Note: the PDK is modified. The flow below ran on ASAP7 with modified .lib files, in which the cells' delays, pin capacitances and power were randomly rescaled. The results are therefore not those of the original ASAP7. The other PDK files (.lef, .gds, wire RC) are unchanged.

--- src/rtl/wb_result_select_pipe.sv ---
// Writeback result selector: one-hot AND-OR mux, constant override, sub-word extension,
// 2-entry (main + skid) output stage. Define WBX_ONEHOT_CHK_EN to enable the sel one-hot check.
module wb_result_select_pipe #(
  parameter int WIDTH = 32,
  parameter int NSRC  = 8,
  parameter int TAGW  = 6
) (
  input  logic                  clk,
  input  logic                  reset_n,
  input  logic                  in_valid,
  output logic                  in_ready,
  input  logic [NSRC*WIDTH-1:0] src,
  input  logic [NSRC-1:0]       sel,
  input  logic [2:0]            zom,
  input  logic [1:0]            ext,
  input  logic [TAGW-1:0]       tag,
  output logic                  out_valid,
  input  logic                  out_ready,
  output logic [WIDTH-1:0]      out_result,
  output logic [TAGW-1:0]       out_tag,
  output logic                  out_sel_err
);

  logic [WIDTH-1:0] presel;
  logic [WIDTH-1:0] res_d;

  logic             main_valid;
  logic [WIDTH-1:0] main_result;
  logic [TAGW-1:0]  main_tag;
  logic             skid_valid;
  logic [WIDTH-1:0] skid_result;
  logic [TAGW-1:0]  skid_tag;

  logic accept;
  logic drain;
  logic main_from_skid;
  logic main_from_in;
  logic skid_from_in;

  always_comb begin
    presel = '0;
    for (int i = 0; i < NSRC; i++) begin
      presel = presel | (src[i*WIDTH +: WIDTH] & {WIDTH{sel[i]}});
    end
  end

  always_comb begin
    res_d = presel;
    if (zom[2]) begin
      res_d = '1;
    end else if (zom[1]) begin
      res_d = {{(WIDTH-1){1'b0}}, 1'b1};
    end else if (zom[0]) begin
      res_d = '0;
    end else begin
      case (ext)
        2'b01:   res_d = {{(WIDTH-8){presel[7]}}, presel[7:0]};
        2'b10:   res_d = {{(WIDTH-16){presel[15]}}, presel[15:0]};
        2'b11:   res_d = {{(WIDTH-16){1'b0}}, presel[15:0]};
        default: res_d = presel;
      endcase
    end
  end

  // skid_valid is a flop, so in_ready is registered; no accept can coincide with a skid->main move
  assign in_ready       = ~skid_valid;
  assign accept         = in_valid & in_ready;
  assign drain          = main_valid & out_ready;
  assign main_from_skid = drain & skid_valid;
  assign main_from_in   = accept & (~main_valid | drain);
  assign skid_from_in   = accept & main_valid & ~drain;

  always_ff @(posedge clk or negedge reset_n) begin
    if (!reset_n) begin
      main_valid  <= 1'b0;
      main_result <= '0;
      main_tag    <= '0;
      skid_valid  <= 1'b0;
      skid_result <= '0;
      skid_tag    <= '0;
    end else begin
      if (main_from_skid) begin
        main_valid  <= 1'b1;
        main_result <= skid_result;
        main_tag    <= skid_tag;
        skid_valid  <= 1'b0;
      end else if (main_from_in) begin
        main_valid  <= 1'b1;
        main_result <= res_d;
        main_tag    <= tag;
      end else if (drain) begin
        main_valid  <= 1'b0;
      end
      if (skid_from_in) begin
        skid_valid  <= 1'b1;
        skid_result <= res_d;
        skid_tag    <= tag;
      end
    end
  end

  assign out_valid  = main_valid;
  assign out_result = main_result;
  assign out_tag    = main_tag;

`ifdef WBX_ONEHOT_CHK_EN
  localparam int CW = $clog2(NSRC + 1);

  logic [CW-1:0] sel_cnt;
  logic          sel_err_d;
  logic          main_err;
  logic          skid_err;

  always_comb begin
    sel_cnt = '0;
    for (int i = 0; i < NSRC; i++) begin
      sel_cnt = sel_cnt + CW'(sel[i]);
    end
    sel_err_d = (sel_cnt != CW'(1)) && (zom == 3'b000);
  end

  always_ff @(posedge clk or negedge reset_n) begin
    if (!reset_n) begin
      main_err <= 1'b0;
      skid_err <= 1'b0;
    end else begin
      if (main_from_skid) begin
        main_err <= skid_err;
      end else if (main_from_in) begin
        main_err <= sel_err_d;
      end
      if (skid_from_in) begin
        skid_err <= sel_err_d;
      end
    end
  end

  assign out_sel_err = main_err;
`else
  assign out_sel_err = 1'b0;
`endif

endmodule
--- config.mk ---
export PLATFORM = asap7
export DESIGN_NAME = wb_result_select_pipe
export DESIGN_NICKNAME = d
export VERILOG_FILES = /design/src/rtl/wb_result_select_pipe.sv
export SDC_FILE = /design/constraint.sdc
export NUM_CORES = 1
export LEC_CHECK = 0
export BUFFER_PORTS_ARGS = -buffer_cell BUFx3_ASAP7_75t_R
export CORE_AREA = 2 2 16 16.2
export CORNER = TC
export DETAILED_ROUTE_END_ITERATION = 7
export DIE_AREA = 0 0 18 18.2
export HOLD_SLACK_MARGIN = 3.0
export PLACE_DENSITY = 0.78
export SLEW_MARGIN = 20
export SYNTH_ARGS = -nofsm -noshare
export SYNTH_HDL_FRONTEND = slang
export SYNTH_SLANG_ARGS = --single-unit
export TC_NLDM_LIB_FILES = /design/modified/asap7sc7p5t_AO_RVT_TT_nldm_211120.lib /design/modified/asap7sc7p5t_INVBUF_RVT_TT_nldm_220122.lib /design/modified/asap7sc7p5t_OA_RVT_TT_nldm_211120.lib /design/modified/asap7sc7p5t_SIMPLE_RVT_TT_nldm_211120.lib /design/modified/asap7sc7p5t_SEQ_RVT_TT_nldm_220123.lib
export TNS_END_PERCENT = 5
--- constraint.sdc ---
# times in ps, capacitances in fF
create_clock -name clk -period 220 [get_ports clk]
set_input_delay 22 -clock clk [delete_from_list [all_inputs] [get_ports clk]]
set_output_delay 22 -clock clk [all_outputs]
set_load 0.5 [all_outputs]
--- asap7_excerpts/config.mk ---
# From asap7/config.mk (excerpt)
# The design's config.mk overrides what is set with ?=.
export DONT_USE_CELLS          = *x1p*_ASAP7* *xp*_ASAP7*
export DONT_USE_CELLS          += SDF* ICG*
export IO_PLACER_H             ?= M4
export IO_PLACER_V             ?= M5
export MIN_ROUTING_LAYER       ?= M2
export MIN_CLK_ROUTING_LAYER   ?= M4
export MAX_ROUTING_LAYER       ?= M7
--- asap7_excerpts/tech.lef ---
# From asap7/lef/asap7_tech_1x_201209.lef (excerpt)
LAYER M1
  TYPE ROUTING ;
  DIRECTION VERTICAL ;
  PITCH 0.036 ;
  WIDTH 0.018 ;
END M1
LAYER M2
  TYPE ROUTING ;
  DIRECTION HORIZONTAL ;
  WIDTH 0.018 ;
  PITCH 0.045 0.036 ;
END M2
LAYER M3
  TYPE ROUTING ;
  DIRECTION VERTICAL ;
  PITCH 0.036 ;
  WIDTH 0.018 ;
END M3
LAYER M4
  TYPE ROUTING ;
  DIRECTION HORIZONTAL ;
  PITCH 0.048 ;
  WIDTH 0.024 ;
END M4
LAYER M5
  TYPE ROUTING ;
  DIRECTION VERTICAL ;
  PITCH 0.048 ;
  WIDTH 0.024 ;
END M5
LAYER M6
  TYPE ROUTING ;
  DIRECTION HORIZONTAL ;
  PITCH 0.064 ;
  WIDTH 0.032 ;
END M6
LAYER M7
  TYPE ROUTING ;
  DIRECTION VERTICAL ;
  PITCH 0.064 ;
  WIDTH 0.032 ;
  TYPE ROUTING ;
  DIRECTION VERTICAL ;
END M7
# From asap7/lef/asap7sc7p5t_28_R_1x_220121a.lef (excerpt)
SITE asap7sc7p5t
  CLASS CORE ;
  SIZE 0.054 BY 0.270 ;
END asap7sc7p5t
--- asap7_excerpts/setRC.tcl ---
# From asap7/setRC.tcl (excerpt)
# kohm/um and fF/um, for estimates until the routed wires are extracted.
set_layer_rc -layer M2 -resistance 4.62311E-02 -capacitance 1.84542E-01
set_layer_rc -layer M3 -resistance 3.63251E-02 -capacitance 1.53955E-01
set_layer_rc -layer M4 -resistance 2.03083E-02 -capacitance 1.89434E-01
set_layer_rc -layer M5 -resistance 1.93005E-02 -capacitance 1.71593E-01
set_layer_rc -layer M6 -resistance 1.18619E-02 -capacitance 1.76146E-01
set_layer_rc -layer M7 -resistance 1.25311E-02 -capacitance 1.47030E-01
set_wire_rc -signal -resistance 3.23151E-02 -capacitance 1.73323E-01
set_wire_rc -clock -resistance 5.13971E-02 -capacitance 1.44549E-01
--- asap7_excerpts/modified/cells.lib ---
/* modified .lib: these are not the original PDK's values */
/* Excerpt of the modified library that the flow read. Cells: for some kinds of gate, the type with
   the most total area after synthesis (run 1). Some cells of the worst setup path after synthesis
   (run 1) are included. Delay tables are given for some arcs of that path, cut to the rows and
   columns near its slews and loads. Where several tables fit an arc's edges, the slowest sets its
   delay; tables that set no delay on this path are left out. Further tables are examples, with
   their first few index points only. Units and nominal conditions, the same in each file, are given
   once. Everything else is left out. */
/* /design/modified/asap7sc7p5t_AO_RVT_TT_nldm_211120.lib (modified) */
library (asap7sc7p5t_AO_RVT_TT_nldm_211120) {
  delay_model : table_lookup;
  capacitive_load_unit (1,ff);
  leakage_power_unit : "1pW";
  time_unit : "1ps";
  voltage_unit : "1V";
  nom_voltage : 0.7;
  lu_table_template (delay_template_7x7_x1) {
    variable_1 : input_net_transition;
    variable_2 : total_output_net_capacitance;
  }
  power_lut_template (power_template_7x7_x1) {
    variable_1 : input_transition_time;
    variable_2 : total_output_net_capacitance;
  }
  cell (AO221x2_ASAP7_75t_R) {
    area : 0.16038;
    pin (Y) {
      direction : output;
      function : "(A1 * A2) + (B1 * B2) + (C)";
      max_capacitance : 92.16;
      timing () {
        related_pin : "C";
        timing_sense : positive_unate;
        timing_type : combinational;
        when : "(A1 * !A2 * !B1 * !B2)";
        cell_rise (delay_template_7x7_x1) {
          index_1 ("20, 40");
          index_2 ("1.44, 2.88, 5.76");
          values ( \
            "22.0669, 25.0539, 30.3293", \
            "27.448, 30.4707, 35.76" \
          );
        }
      }
    }
    pin (A1) {
      direction : input;
      capacitance : 0.509058;
    }
    pin (A2) {
      direction : input;
      capacitance : 0.472105;
    }
    pin (B1) {
      direction : input;
      capacitance : 0.558964;
    }
    pin (B2) {
      direction : input;
      capacitance : 0.523493;
    }
    pin (C) {
      direction : input;
      capacitance : 0.519786;
    }
  }
  cell (AO22x1_ASAP7_75t_R) {
    area : 0.13122;
    leakage_power () {
      value : 49.3537;
    }
    pin (Y) {
      direction : output;
      function : "(A1 * A2) + (B1 * B2)";
      max_capacitance : 46.08;
      internal_power () {
        related_pin : "B2";
        when : "(!A1 * !A2 * B1)";
        rise_power (power_template_7x7_x1) {
          index_1 ("5, 10");
          index_2 ("0.72, 1.44");
          values ( \
            "0.0809242, 0.0842408", \
            "0.0787176, 0.0816956" \
          );
        }
      }
    }
    pin (A1) {
      direction : input;
      capacitance : 0.403149;
    }
    pin (A2) {
      direction : input;
      capacitance : 0.441262;
    }
    pin (B1) {
      direction : input;
      capacitance : 0.428687;
    }
    pin (B2) {
      direction : input;
      capacitance : 0.457317;
    }
  }
}
/* /design/modified/asap7sc7p5t_INVBUF_RVT_TT_nldm_220122.lib (modified) */
library (asap7sc7p5t_INVBUF_RVT_TT_nldm_211120) {
  lu_table_template (delay_template_7x7_x1) {
    variable_1 : input_net_transition;
    variable_2 : total_output_net_capacitance;
  }
  power_lut_template (power_template_7x7_x1) {
    variable_1 : input_transition_time;
    variable_2 : total_output_net_capacitance;
  }
  cell (BUFx2_ASAP7_75t_R) {
    area : 0.0729;
    leakage_power () {
      value : 64.1202;
    }
    pin (Y) {
      direction : output;
      function : "A";
      max_capacitance : 92.16;
      internal_power () {
        related_pin : "A";
        rise_power (power_template_7x7_x1) {
          index_1 ("5, 10, 20");
          index_2 ("1.44, 2.88");
          values ( \
            "0.152938, 0.160252", \
            "0.14973, 0.156437", \
            "0.143054, 0.147335" \
          );
        }
      }
    }
    pin (A) {
      direction : input;
      capacitance : 0.68922;
    }
  }
  cell (BUFx3_ASAP7_75t_R) {
    area : 0.08748;
    pin (Y) {
      direction : output;
      function : "A";
      max_capacitance : 92.16;
      timing () {
        related_pin : "A";
        timing_sense : positive_unate;
        timing_type : combinational;
        cell_fall (delay_template_7x7_x1) {
          index_1 ("5, 10, 20");
          index_2 ("5.76, 11.52");
          values ( \
            "16.7428, 21.6638", \
            "17.9995, 22.9372", \
            "20.6999, 25.5123" \
          );
        }
      }
    }
    pin (A) {
      direction : input;
      capacitance : 0.812171;
    }
  }
  cell (INVx1_ASAP7_75t_R) {
    area : 0.04374;
    leakage_power () {
      value : 31.7185;
    }
    pin (Y) {
      direction : output;
      function : "!A";
      max_capacitance : 46.08;
      timing () {
        related_pin : "A";
        timing_sense : negative_unate;
        timing_type : combinational;
        cell_rise (delay_template_7x7_x1) {
          index_1 ("5, 10");
          index_2 ("0.72, 1.44");
          values ( \
            "5.38758, 7.67618", \
            "6.7855, 9.0604" \
          );
        }
      }
    }
    pin (A) {
      direction : input;
      capacitance : 0.607529;
    }
  }
}
/* /design/modified/asap7sc7p5t_OA_RVT_TT_nldm_211120.lib (modified) */
library (asap7sc7p5t_OA_RVT_TT_nldm_211120) {
  lu_table_template (delay_template_7x7_x1) {
    variable_1 : input_net_transition;
    variable_2 : total_output_net_capacitance;
  }
  cell (OAI22x1_ASAP7_75t_R) {
    area : 0.1458;
    leakage_power () {
      value : 75.6559;
    }
    pin (Y) {
      direction : output;
      function : "(!A1 * !A2) + (!B1 * !B2)";
      max_capacitance : 46.08;
      timing () {
        related_pin : "B1";
        timing_sense : negative_unate;
        timing_type : combinational;
        when : "(A1 * A2 * !B2)";
        cell_rise (delay_template_7x7_x1) {
          index_1 ("20, 40, 80");
          index_2 ("0.72, 1.44");
          values ( \
            "17.8395, 21.071", \
            "22.2804, 26.1026", \
            "28.6393, 33.4154" \
          );
        }
      }
    }
    pin (A1) {
      direction : input;
      capacitance : 1.01676;
    }
    pin (A2) {
      direction : input;
      capacitance : 1.14779;
    }
    pin (B1) {
      direction : input;
      capacitance : 0.929811;
    }
    pin (B2) {
      direction : input;
      capacitance : 1.0657;
    }
  }
}
/* /design/modified/asap7sc7p5t_SIMPLE_RVT_TT_nldm_211120.lib (modified) */
library (asap7sc7p5t_SIMPLE_RVT_TT_nldm_211120) {
  lu_table_template (delay_template_7x7_x1) {
    variable_1 : input_net_transition;
    variable_2 : total_output_net_capacitance;
  }
  cell (AND2x2_ASAP7_75t_R) {
    area : 0.08748;
    leakage_power () {
      value : 62.9101;
    }
    pin (Y) {
      direction : output;
      function : "(A * B)";
      max_capacitance : 92.16;
      timing () {
        related_pin : "A";
        timing_sense : positive_unate;
        timing_type : combinational;
        cell_rise (delay_template_7x7_x1) {
          index_1 ("5, 10");
          index_2 ("1.44, 2.88, 5.76");
          values ( \
            "14.3238, 16.9651, 21.5541", \
            "15.2166, 17.85, 22.4566" \
          );
        }
      }
    }
    pin (A) {
      direction : input;
      capacitance : 0.512326;
    }
    pin (B) {
      direction : input;
      capacitance : 0.557901;
    }
  }
  cell (NAND2x1_ASAP7_75t_R) {
    area : 0.08748;
    leakage_power () {
      value : 54.7413;
    }
    pin (Y) {
      direction : output;
      function : "(!A) + (!B)";
      max_capacitance : 46.08;
      timing () {
        related_pin : "A";
        timing_sense : negative_unate;
        timing_type : combinational;
        cell_rise (delay_template_7x7_x1) {
          index_1 ("5, 10, 20");
          index_2 ("0.72, 1.44, 2.88");
          values ( \
            "9.13185, 11.7403, 16.8281", \
            "10.6414, 13.3355, 18.4063", \
            "13.8606, 16.504, 21.6375" \
          );
        }
      }
    }
    pin (A) {
      direction : input;
      capacitance : 1.19812;
    }
    pin (B) {
      direction : input;
      capacitance : 1.1983;
    }
  }
  cell (NOR2x1_ASAP7_75t_R) {
    area : 0.08748;
    leakage_power () {
      value : 51.6996;
    }
    pin (Y) {
      direction : output;
      function : "(!A * !B)";
      max_capacitance : 46.08;
      timing () {
        related_pin : "A";
        timing_sense : negative_unate;
        timing_type : combinational;
        cell_rise (delay_template_7x7_x1) {
          index_1 ("5, 10");
          index_2 ("0.72, 1.44");
          values ( \
            "10.2557, 13.356", \
            "11.9173, 15.042" \
          );
        }
      }
    }
    pin (A) {
      direction : input;
      capacitance : 1.3218;
    }
    pin (B) {
      direction : input;
      capacitance : 1.34268;
    }
  }
  cell (OR2x2_ASAP7_75t_R) {
    area : 0.08748;
    pin (Y) {
      direction : output;
      function : "(A) + (B)";
      max_capacitance : 92.16;
      timing () {
        related_pin : "B";
        timing_sense : positive_unate;
        timing_type : combinational;
        cell_fall (delay_template_7x7_x1) {
          index_1 ("10, 20, 40");
          index_2 ("1.44, 2.88, 5.76");
          values ( \
            "25.0626, 28.6234, 34.5456", \
            "28.4146, 31.9759, 37.9031", \
            "34.5967, 38.2116, 44.1689" \
          );
        }
      }
    }
    pin (A) {
      direction : input;
      capacitance : 0.491515;
    }
    pin (B) {
      direction : input;
      capacitance : 0.505141;
    }
  }
  cell (OR4x1_ASAP7_75t_R) {
    area : 0.10206;
    leakage_power () {
      value : 62.1788;
    }
    pin (Y) {
      direction : output;
      function : "(A) + (B) + (C) + (D)";
      max_capacitance : 46.08;
    }
    pin (A) {
      direction : input;
      capacitance : 0.57829;
    }
    pin (B) {
      direction : input;
      capacitance : 0.535299;
    }
    pin (C) {
      direction : input;
      capacitance : 0.531344;
    }
    pin (D) {
      direction : input;
      capacitance : 0.550215;
    }
  }
  cell (TIEHIx1_ASAP7_75t_R) {
    area : 0.04374;
    leakage_power () {
      value : 0.57871;
    }
    pin (H) {
      direction : output;
      function : "1";
    }
  }
}
/* /design/modified/asap7sc7p5t_SEQ_RVT_TT_nldm_220123.lib (modified) */
library (asap7sc7p5t_SEQ_RVT_TT_nldm_220123) {
  lu_table_template (delay_template_7x7) {
    variable_1 : input_net_transition;
    variable_2 : total_output_net_capacitance;
  }
  power_lut_template (passive_power_template_7x1) {
    variable_1 : input_transition_time;
  }
  cell (DFFASRHQNx1_ASAP7_75t_R) {
    area : 0.37908;
    leakage_power () {
      value : 170.247;
    }
    pin (QN) {
      direction : output;
      function : "IQN";
      max_capacitance : 46.08;
      timing () {
        related_pin : "CLK";
        timing_sense : non_unate;
        timing_type : rising_edge;
        cell_fall (delay_template_7x7) {
          index_1 ("5, 10, 20");
          index_2 ("2.88, 5.76, 11.52");
          values ( \
            "65.8718, 79.0324, 100.215", \
            "67.5665, 80.727, 101.914", \
            "70.8601, 84.0229, 105.212" \
          );
        }
      }
    }
    pin (CLK) {
      direction : input;
      capacitance : 0.587882;
      internal_power () {
        when : "(!D * !RESETN * !SETN * !QN)";
        rise_power (passive_power_template_7x1) {
          index_1 ("5, 10, 20");
          values ( \
            "0.299056, 0.295801, 0.290335" \
          );
        }
      }
    }
    pin (D) {
      direction : input;
      capacitance : 0.713332;
    }
    pin (RESETN) {
      direction : input;
      capacitance : 0.939533;
    }
    pin (SETN) {
      direction : input;
      capacitance : 1.3709;
    }
    ff (IQN,IQNN) {
      clear : "!SETN";
      clocked_on : "CLK";
      next_state : "!D";
      preset : "!RESETN";
    }
  }
}
# results with the modified .lib
Use of the excerpt's cells after synthesis (run 1)
{ "synth_cells_by_type": {"columns": ["cell", "count", "area_um2"], "rows": [
  ["DFFASRHQNx1", 78, 29.568],
  ["AO22x1", 94, 12.335],
  ["BUFx2", 47, 3.426],
  ["INVx1", 59, 2.581],
  ["OAI22x1", 16, 2.333],
  ["AND2x2", 26, 2.274],
  ["OR4x1", 15, 1.531],
  ["NAND2x1", 16, 1.400],
  ["AO221x2", 6, 0.962],
  ["NOR2x1", 9, 0.787],
  ["BUFx3", 5, 0.437],
  ["OR2x2", 2, 0.175],
  ["TIEHIx1", 1, 0.044],
  ["types not in the excerpt (24)", 204, 26.856],
  ["total", 578, 84.710]
]} }

Slew, load and delay along the worst setup path after synthesis (run 1)
No wires, ideal clock.
{ "synth_path_start": {"path_kind": "register to register", "launch_clock_arrival_ps": 0.0} }
{ "synth_arcs": {"columns": ["cell", "pins", "edges", "input_slew_ps", "fanout", "load_cap_fF", "arc_delay_ps"], "rows": [
  ["DFFASRHQNx1", "CLK to QN", "rise to fall", 0.0, 6, 3.80, 68.4],
  ["OA211x2", "C to Y", "fall to fall", 43.1, 1, 0.69, 54.1],
  ["BUFx2", "A to Y", "fall to fall", 14.6, 6, 4.95, 21.2],
  ["OR2x2", "B to Y", "fall to fall", 15.6, 4, 3.48, 31.7],
  ["BUFx3", "A to Y", "fall to fall", 18.8, 10, 10.94, 24.7],
  ["OAI22x1", "B1 to Y", "fall to rise", 21.3, 1, 0.51, 17.2],
  ["AO221x2", "C to Y", "rise to rise", 24.3, 1, 0.71, 21.7]
]} }
{ "synth_capture": {"arrival_ps": 239.0, "required_ps": 201.1, "slack_ps": -38.0} }

# results with the modified .lib
==> summary by stage, run 1 <==
GRT
The number of global-route vias before repair is about 8,000. The overall global routing resource usage is between 10% and 20%. Summed over all layers, the global routing overflow is 0. The global-route wire length before repair is between 4000 and 5000 um. Entering global routing, the biggest net connects 26 pins.

Yosys
After synthesis, flip-flops and latches occupy roughly a third of the total area. The library cell with the largest summed area after synthesis is DFFASRHQNx1. Counting distinct cell types in the post-synthesis netlist gives 37. The count of state elements after synthesis is 78. Yosys attributes the largest share of cell area to DFFASRHQNx1 35%, AO22x1 15%, AO221x1 8.6%, BUFx2 4.0%, AOI221x1 3.6%. The number of instances in the synthesized netlist is a little under 600. In the synthesized netlist the dominant register cell turns out to be DFFASRHQNx1. The share of flip-flops with an asynchronous set or reset after synthesis is 100.0%. After synthesis the cells add up to 84.71 sq um. The average cell area after synthesis is around 0.15 sq um.

The number of synthesis warnings is 1. The area share of the largest cell type after synthesis is around a third.

Clock tree
The clock tree from TritonCTS is built. The clock reaches the later pin of the worst-skew pair after between 50 and 60 ps. The CTS clock-pin slew for the worst setup and hold paths is 26 ps. The TritonCTS sink count is 78.

The master cell of the clock root buffer is BUFx4. The number of buffers created by CTS is 9. The deepest level of the CTS H-tree is 3. The maximum buffer depth of the clock tree is 2.

Floorplan
The total area inside the core boundary comes to 195.6 sq um. The floorplan step set the die width to about 18 um. The die covers 327.6 sq um. In this run the vertical extent of the chip is about 18 um.

320 I/O pins were placed. The row count is between 50 and 60. The starting utilization of the core area is about 43%.

STA
The relative slew slack is between 70 and 80%. Setup repair after global routing could not meet its margin everywhere. For the finished layout, the period the worst path requires is about 230 ps. The final count of hold timing violations is 0. For the pin with the worst max-slew slack, the measured transition is 69.61 ps.

The share of the cycle needed by the critical path after routing is 104.5%. The total count of max-transition violations in the final report came to 0. The setup total negative slack is -186.3 ps. Setup violations remaining at the end of the flow were counted as 50.

Between clock sinks in the finished design, the worst skew comes to between 4 and 5 ps. Across all setup checks in the final design, the least slack found is -9.926 ps. For this run, the top clock speed supported by timing is 4349 MHz.

Route
After detailed routing, the average wire length per cell comes to between 2 and 3 um. The total via count after detailed routing is 8,496. The first routing iteration left roughly 280 violations. The via count normalized by instance count is roughly 7.7. The remaining routing DRC violations is 0. The first detailed-routing pass ran for 4 iterations. The sum of routed wire length over all layers is about 3200 um. Once detail routing completed, the nets flagged for antenna violations numbered 0.

Setup path
STA puts the critical path data required time at between 200 and 300 ps. STA classifies the critical path startpoint as a flop. For this design, the slowest cell found on the critical path is DFFASRHQNx1. The largest fanout of any net on the critical path is 11. The critical path goes through OA211x2, BUFx10, AOI211x1, OR3x1, OA22x2. STA classifies the critical path endpoint as a flop. At the worst endpoint, the arrival time is about 260 ps. The combined buffer and inverter count along the critical path is 1. The largest incremental delay on the critical path is 63 ps. The kind of critical path is flop to flop.

In this design, the largest share of critical-path delay is due to compound AO/OA/AOI/OAI gates.

Cells and area
The count of filler cells inserted in the layout is 988. In the final layout, the share of cells above drive strength 1 is 47.16%. The relative area change from synthesis to final layout is 47.71%. Summing all multi-input logic gate instances after layout gives 48.33 sq um. The number of nets in the final layout is 1,277. The register area is roughly 30 sq um. The end-of-flow core utilization is between 60% and 70%.

The finished cells cover ~130 sq um. The number of non-filler instances in the completed layout is 1,107. The number of antenna diodes in the final layout is 0.

Place
The estimated wirelength of the detail-placed design is about 2600 um. The final RePlAce weighted congestion is between 0.6 and 0.7. The cell count after placement is between 1,000 and 1,500. Summing all placed instances gives a cell area of between 100 and 150 sq um. The count of port buffers added during placement is approximately 320.

Power and ir drop
The completed layout was analyzed and its total power is ~0.0025 W. In this run the power density over the cells is between 15,000 and 20,000 nW/um^2. The leakage power total is between 40 and 50 nW. VDD sags by at most 8.005 mV.

Run
The count of max-cap constraint violations is 0.

Min path
The worst min-delay path class is input port to flop.

Outcome
The checks that failed: setup timing. The run finished, with violations left.
## per-layer routing
| metal | global-route usage [%] | vias to the layer above | share of wire (%) | wire [um] |
|---|---|---|---|---|
| M2 | 22.02 | 4446 | 30 | 958 |
| M6 | 0 | 0 | 0 | 0 |
| M4 | 8.954 | 183 | 20 | 622 |
| M1 | - | 3020 | - | - |
| M7 | 0 | - | 0 | 0 |
| M5 | 5.817 | 0 | 9.1 | 289 |
| M3 | 19.65 | 847 | 41 | 1298 |
## registers in the layout (all words and copies together), names as in the netlist
signal,flops
out_result,32
out_tag,6
out_valid,1
skid_result,32
skid_tag,6
skid_valid,1
## placed cells by master (no fill, tap or decap), drive strengths merged
| master | n |
|---|---|
| AOI21 | 1 |
| NOR2 | 10 |
| OA22 | 3 |
| NAND3 | 1 |
| AOI211 | 3 |
| DFFASRHQN | 78 |
| AO21 | 34 |
| OAI22 | 16 |
| OR3 | 6 |
| NAND2 | 16 |
| OR4 | 15 |
| BUF | 399 |
| AND4 | 16 |
| AO211 | 12 |
| INV | 60 |
| AND2 | 27 |
| AO22 | 94 |
| AOI221 | 15 |
| AO221 | 56 |
| TIEHI | 78 |
| OA21 | 10 |
| TIELO | 1 |
| OAI21 | 17 |
| AOI22 | 12 |
| AND3 | 14 |
| OA211 | 1 |
| OR2 | 3 |
| CKINVDC | 5 |
## cell usage after synthesis, types with 2 or more instances
cell,instances
BUFx6f,3
OR2x2,2
AOI221x1,15
AND3x1,13
AOI22x1,12
BUFx2,47
DFFASRHQNx1,78
NAND2x1,16
AO22x1,94
INVx1,59
AO221x1,50
BUFx3,5
AND2x2,26
AOI211x1,3
OAI22x1,16
OR4x1,15
AO211x2,12
AND4x1,15
NOR2x1,9
OAI21x1,17
OA21x2,10
OR3x1,6
OA22x2,3
AO221x2,6
AO21x1,34
## worst reg2reg max path, stage delays in order (launching register included)
cell         delay [ps]
DFFASRHQNx1          63
OA211x2              61
BUFx10               26
AOI211x1             21
OR3x1                21
OA22x2               24
## metrics by stage
| stage | hold WS, ps | worst slack [ps] |
|---|---|---|
| after floorplan | 1.261 | -22.97 |
| after global placement | 23.48 | -4.602 |
| after detailed placement | 23.49 | -8.055 |
| after CTS | 5.411 | -10.12 |
| after global routing | 4.617 | -14.36 |
| final | 6.364 | -9.926 |
## layout make-up
cell class	count	area share (%)
clock buffer	11	1.247
multi-input combinational	382	38.63
tie	79	2.762
inverter	60	2.144
sequential	78	23.63
tap	104	2.424
timing repair buffer	388	27.84
clock inverter	5	1.328
## path summary, 6_finish.rpt
kind	slack (ps)	start	depth (start not counted)	to
max	-10	skid_valid	5	out_result[30]
min	6	tag[0]	4	skid_tag[0]
max reg2reg	-10	skid_valid	5	out_result[30]
min reg2reg	62	skid_result[16]	1	skid_result[16]
max in group asynchronous	173	reset_n	5	skid_result[28]
min in group asynchronous	12	reset_n	5	skid_result[2]
## where the power goes
| group | internal, W | total [W] | switching (W) | leakage (nW) |
|---|---|---|---|---|
| registers | 0.000815 | 0.000984 | 0.000169 | 8.20 |
| clock network | 0.000137 | 0.000354 | 0.000217 | 1.60 |
| logic | 0.000609 | 0.00116 | 0.000553 | 35.3 |
## cell families after synthesis
kind of cell,count (synthesis),share of synthesized area (%)
flip-flops,78,34.91
buffers and inverters,117,8.640
other,2,0.1033
AND/OR/NAND/NOR,107,11.84
AO/OA/AOI/OAI,274,44.51
## what timing repair did
action | 4_1_cts | 5_1_grt
setup buffers | 0 | 0
endpoints found under the setup margin | 49 | 68
endpoints found under the hold margin | 48 | 0
gates cloned | 2 | 1
hold buffers | 19 | 0
gates resized for setup | 12 | 5
pin swaps | 9 | 17
Note: power is estimated with default switching activity, not from simulation.
==> run 2, diff against run 1 <==
==> constraint.sdc (replaced) <==
# times in ps, capacitances in fF
create_clock -name clk -period 210 [get_ports clk]
set_input_delay 21 -clock clk [delete_from_list [all_inputs] [get_ports clk]]
set_output_delay 21 -clock clk [all_outputs]
set_load 0.5 [all_outputs]
# results with the modified .lib
==> run 2 against run 1 <==
The run still ends with setup timing unresolved. Clock power rose by 5.6%. Sequential share of layout area down 0.18 points. Via count fell by 1.8%. Utilization is 0.49 points higher. Count of clock-buffer cells in the layout unchanged. Hold slack worse by 1.5 ps. Register-to-register slack got worse by 9 ps. Final cell count is 0.72% higher. Power rose by 6.0%. Global-route usage rose by 0.086 points. Setup slack lost 9.0 ps. Largest cell class unchanged.
==> summary by stage, run 2 (same netlist as run 1, synthesis figures left out) <==
STA
Static timing analysis puts the maximum clock frequency at between 4000 and 5000 MHz. The share of the cycle needed by the critical path after routing is 109.0%. The final period demand of the worst path is 228.9 ps.

The relative slew slack is 51.84%. The total count of max-transition violations in the final report is 0. Setup violations remaining at the end of the flow were counted as 76. The tightest hold path in the finished design has a slack of between 4 and 5 ps.

The final count of hold timing violations came to 0. The worst clock skew is around 4.4 ps. At the pin with the least slew margin, the transition time is roughly 150 ps.

The final worst-path setup slack is -18.90 ps. Setup repair after global routing could not meet its margin everywhere. The setup total negative slack is -827.0 ps.

Floorplan
Once the floorplan was initialized, standard cells occupied a little over two fifths of the core. The row count is 52. The die is around 18 um wide.

The full die area is 327.6 sq um. The number of top-level design ports is 320. The core region area is approximately 200 sq um. The die extent in y is between 15 and 20 um.

Place
Detailed placement finished with a half-perimeter wire length of 2634 um. At the end of routability-driven placement, the weighted congestion stood at 0.6424. Input and output buffers added on the ports amount to around 320.

Run
The count of max-cap constraint violations is 0.

Cells and area
The final antenna diode count is 0. The count of filler cells inserted in the layout is 998. The relative area change from synthesis to final layout is 48.85%.

After the last flow step, the layout net total stands at roughly 1,300. The end-of-flow core utilization is between 60% and 70%. The register area is ~30 sq um.

In the layout the commonest cells are 356 x BUFx3, 94 x AO22x1, 78 x DFFASRHQNx1, 78 x TIEHIx1, 59 x INVx1. The fraction of final layout cells with drive strength greater than 1 is between 40 and 50%. The most common cell after layout, fill and taps aside is BUFx3. The multi-input combinational cell area is about 48 sq um.

Route
After detailed routing, the average wire length per cell comes to between 2 and 3 um. The first TritonRoute pass finished after 4 iterations. In this run the remaining antenna-violating nets after routing total 0.

The number of DRC markers in iteration 0 is 252. The remaining routing DRC violations is 0. The sum of routed wire length over all layers is between 3000 and 4000 um. After detailed routing, the number of vias per cell comes to 7.483. The total via count after detailed routing is 8,344.

Clock tree
After clock tree synthesis, the clock-pin slew on the worst setup and hold paths is between 20 and 30 ps. Clock tree synthesis selected as its root buffer the cell BUFx4. The H-tree was split into 3 levels. The latest clock arrival within the worst-skew pair is around 51 ps. The number of buffers created by CTS is 9. The longest clock path from root to sink contains 2 buffers.

TritonCTS built the clock tree. CTS saw slightly below 80 sinks.

Setup path
For this run, the slowest stage of the critical path takes ~61 ps. The kind of critical path is flop to flop. The arrival time of data at the critical path endpoint is 262 ps. The largest individual stage delay along the critical path comes from the cell DFFASRHQNx1. The cell type with the highest occurrence count on the critical path is BUFx6f. The critical path goes through BUFx3, NAND2x2, OR3x1, BUFx6f, BUFx6f, NOR2x2, AO221x1. The worst register-to-register path has a setup slack of -19 ps.

The critical path capture point type is a flop. The nature of the critical path startpoint is a flop. The required arrival time at the worst endpoint is between 200 and 250 ps. The largest fanout of any net on the critical path is 8.

Min path
The worst min-delay path class is input port to flop.

GRT
The remaining global-route overflow is 0. The number of global-route vias before repair is between 8,000 and 9,000. The largest net degree at the start of global routing is 42. In the global route stage, overall resource usage came out at a little under an eighth.

The global-route wire length before repair is ~4600 um.

Outcome
The final reports fail on setup timing. The run finished, with violations left.

Power and ir drop
The worst-case IR drop observed on VDD is between 6 and 7 mV. The leakage power total is roughly 46 nW. The power per cell area is 21,010 nW/um^2. The overall power of the completed layout is 0.002649 W.
run 2: final timing paths:
kind / endpoint / depth (start not counted) / from
min in group asynchronous: skid_tag[1] / 5 / reset_n
max in group asynchronous: skid_result[30] / 5 / reset_n
max reg2reg: skid_result[9] / 7 / skid_valid
max: skid_result[9] / 7 / skid_valid
min reg2reg: skid_result[22] / 1 / skid_result[22]
min: skid_tag[4] / 4 / tag[4]
run 2: what timing repair did:
item,CTS,global route
gates cloned,2,0
pin swaps,13,6
setup buffers,2,0
gates resized for setup,12,1
endpoints found under the setup margin,76,77
hold buffers,19,0
hold endpoints to repair,55,0
run 2: report_power, final:
group	switching, W	internal (W)	total, W
clock	0.000229	0.000144	0.000374
combinational	0.000586	0.000659	0.00125
sequential	0.000177	0.000854	0.00103
total	0.000992	0.00166	0.00265
run 2: worst max-delay path: cells and delay by family (launching register included):
family,cells,cell delay [ps]
DFF,1,61
and+or+nand+nor,3,69
AOI/OAI and AO/OA,1,24
buffers and inverters,3,55
run 2: layer usage:
| layer | routed length [um] | global-route usage, % | share of wire, % | vias to the layer above |
|---|---|---|---|---|
| M1 | - | - | - | 3035 |
| M5 | 288 | 5.829 | 9.1 | 0 |
| M2 | 945 | 21.90 | 30 | 4272 |
| M7 | 0 | 0 | 0 | - |
| M6 | 0 | 0 | 0 | 0 |
| M4 | 634 | 9.348 | 20 | 195 |
| M3 | 1293 | 19.81 | 41 | 842 |
run 2: final cells by class:
class	count	share of cell area, %
Sequential cell	78	23.45
Multi-Input combinational cell	381	38.19
Tap cell	104	2.405
Tie cell	79	2.741
Timing Repair Buffer	397	28.53
Inverter	60	2.105
Clock buffer	11	1.237
Clock inverter	5	1.341
run 2: through the flow:
step | cells | cell area [sq um] | worst slack [ps]
final | 1115 | 126.1 | -18.90
after global routing | 1115 | 126.1 | -22.46
after CTS | 1115 | 126.1 | -12.77
after detailed placement | 1076 | 120.3 | -16.14
after global placement | 1076 | 120.3 | -10.05
after floorplan | 655 | 88.47 | -32.97
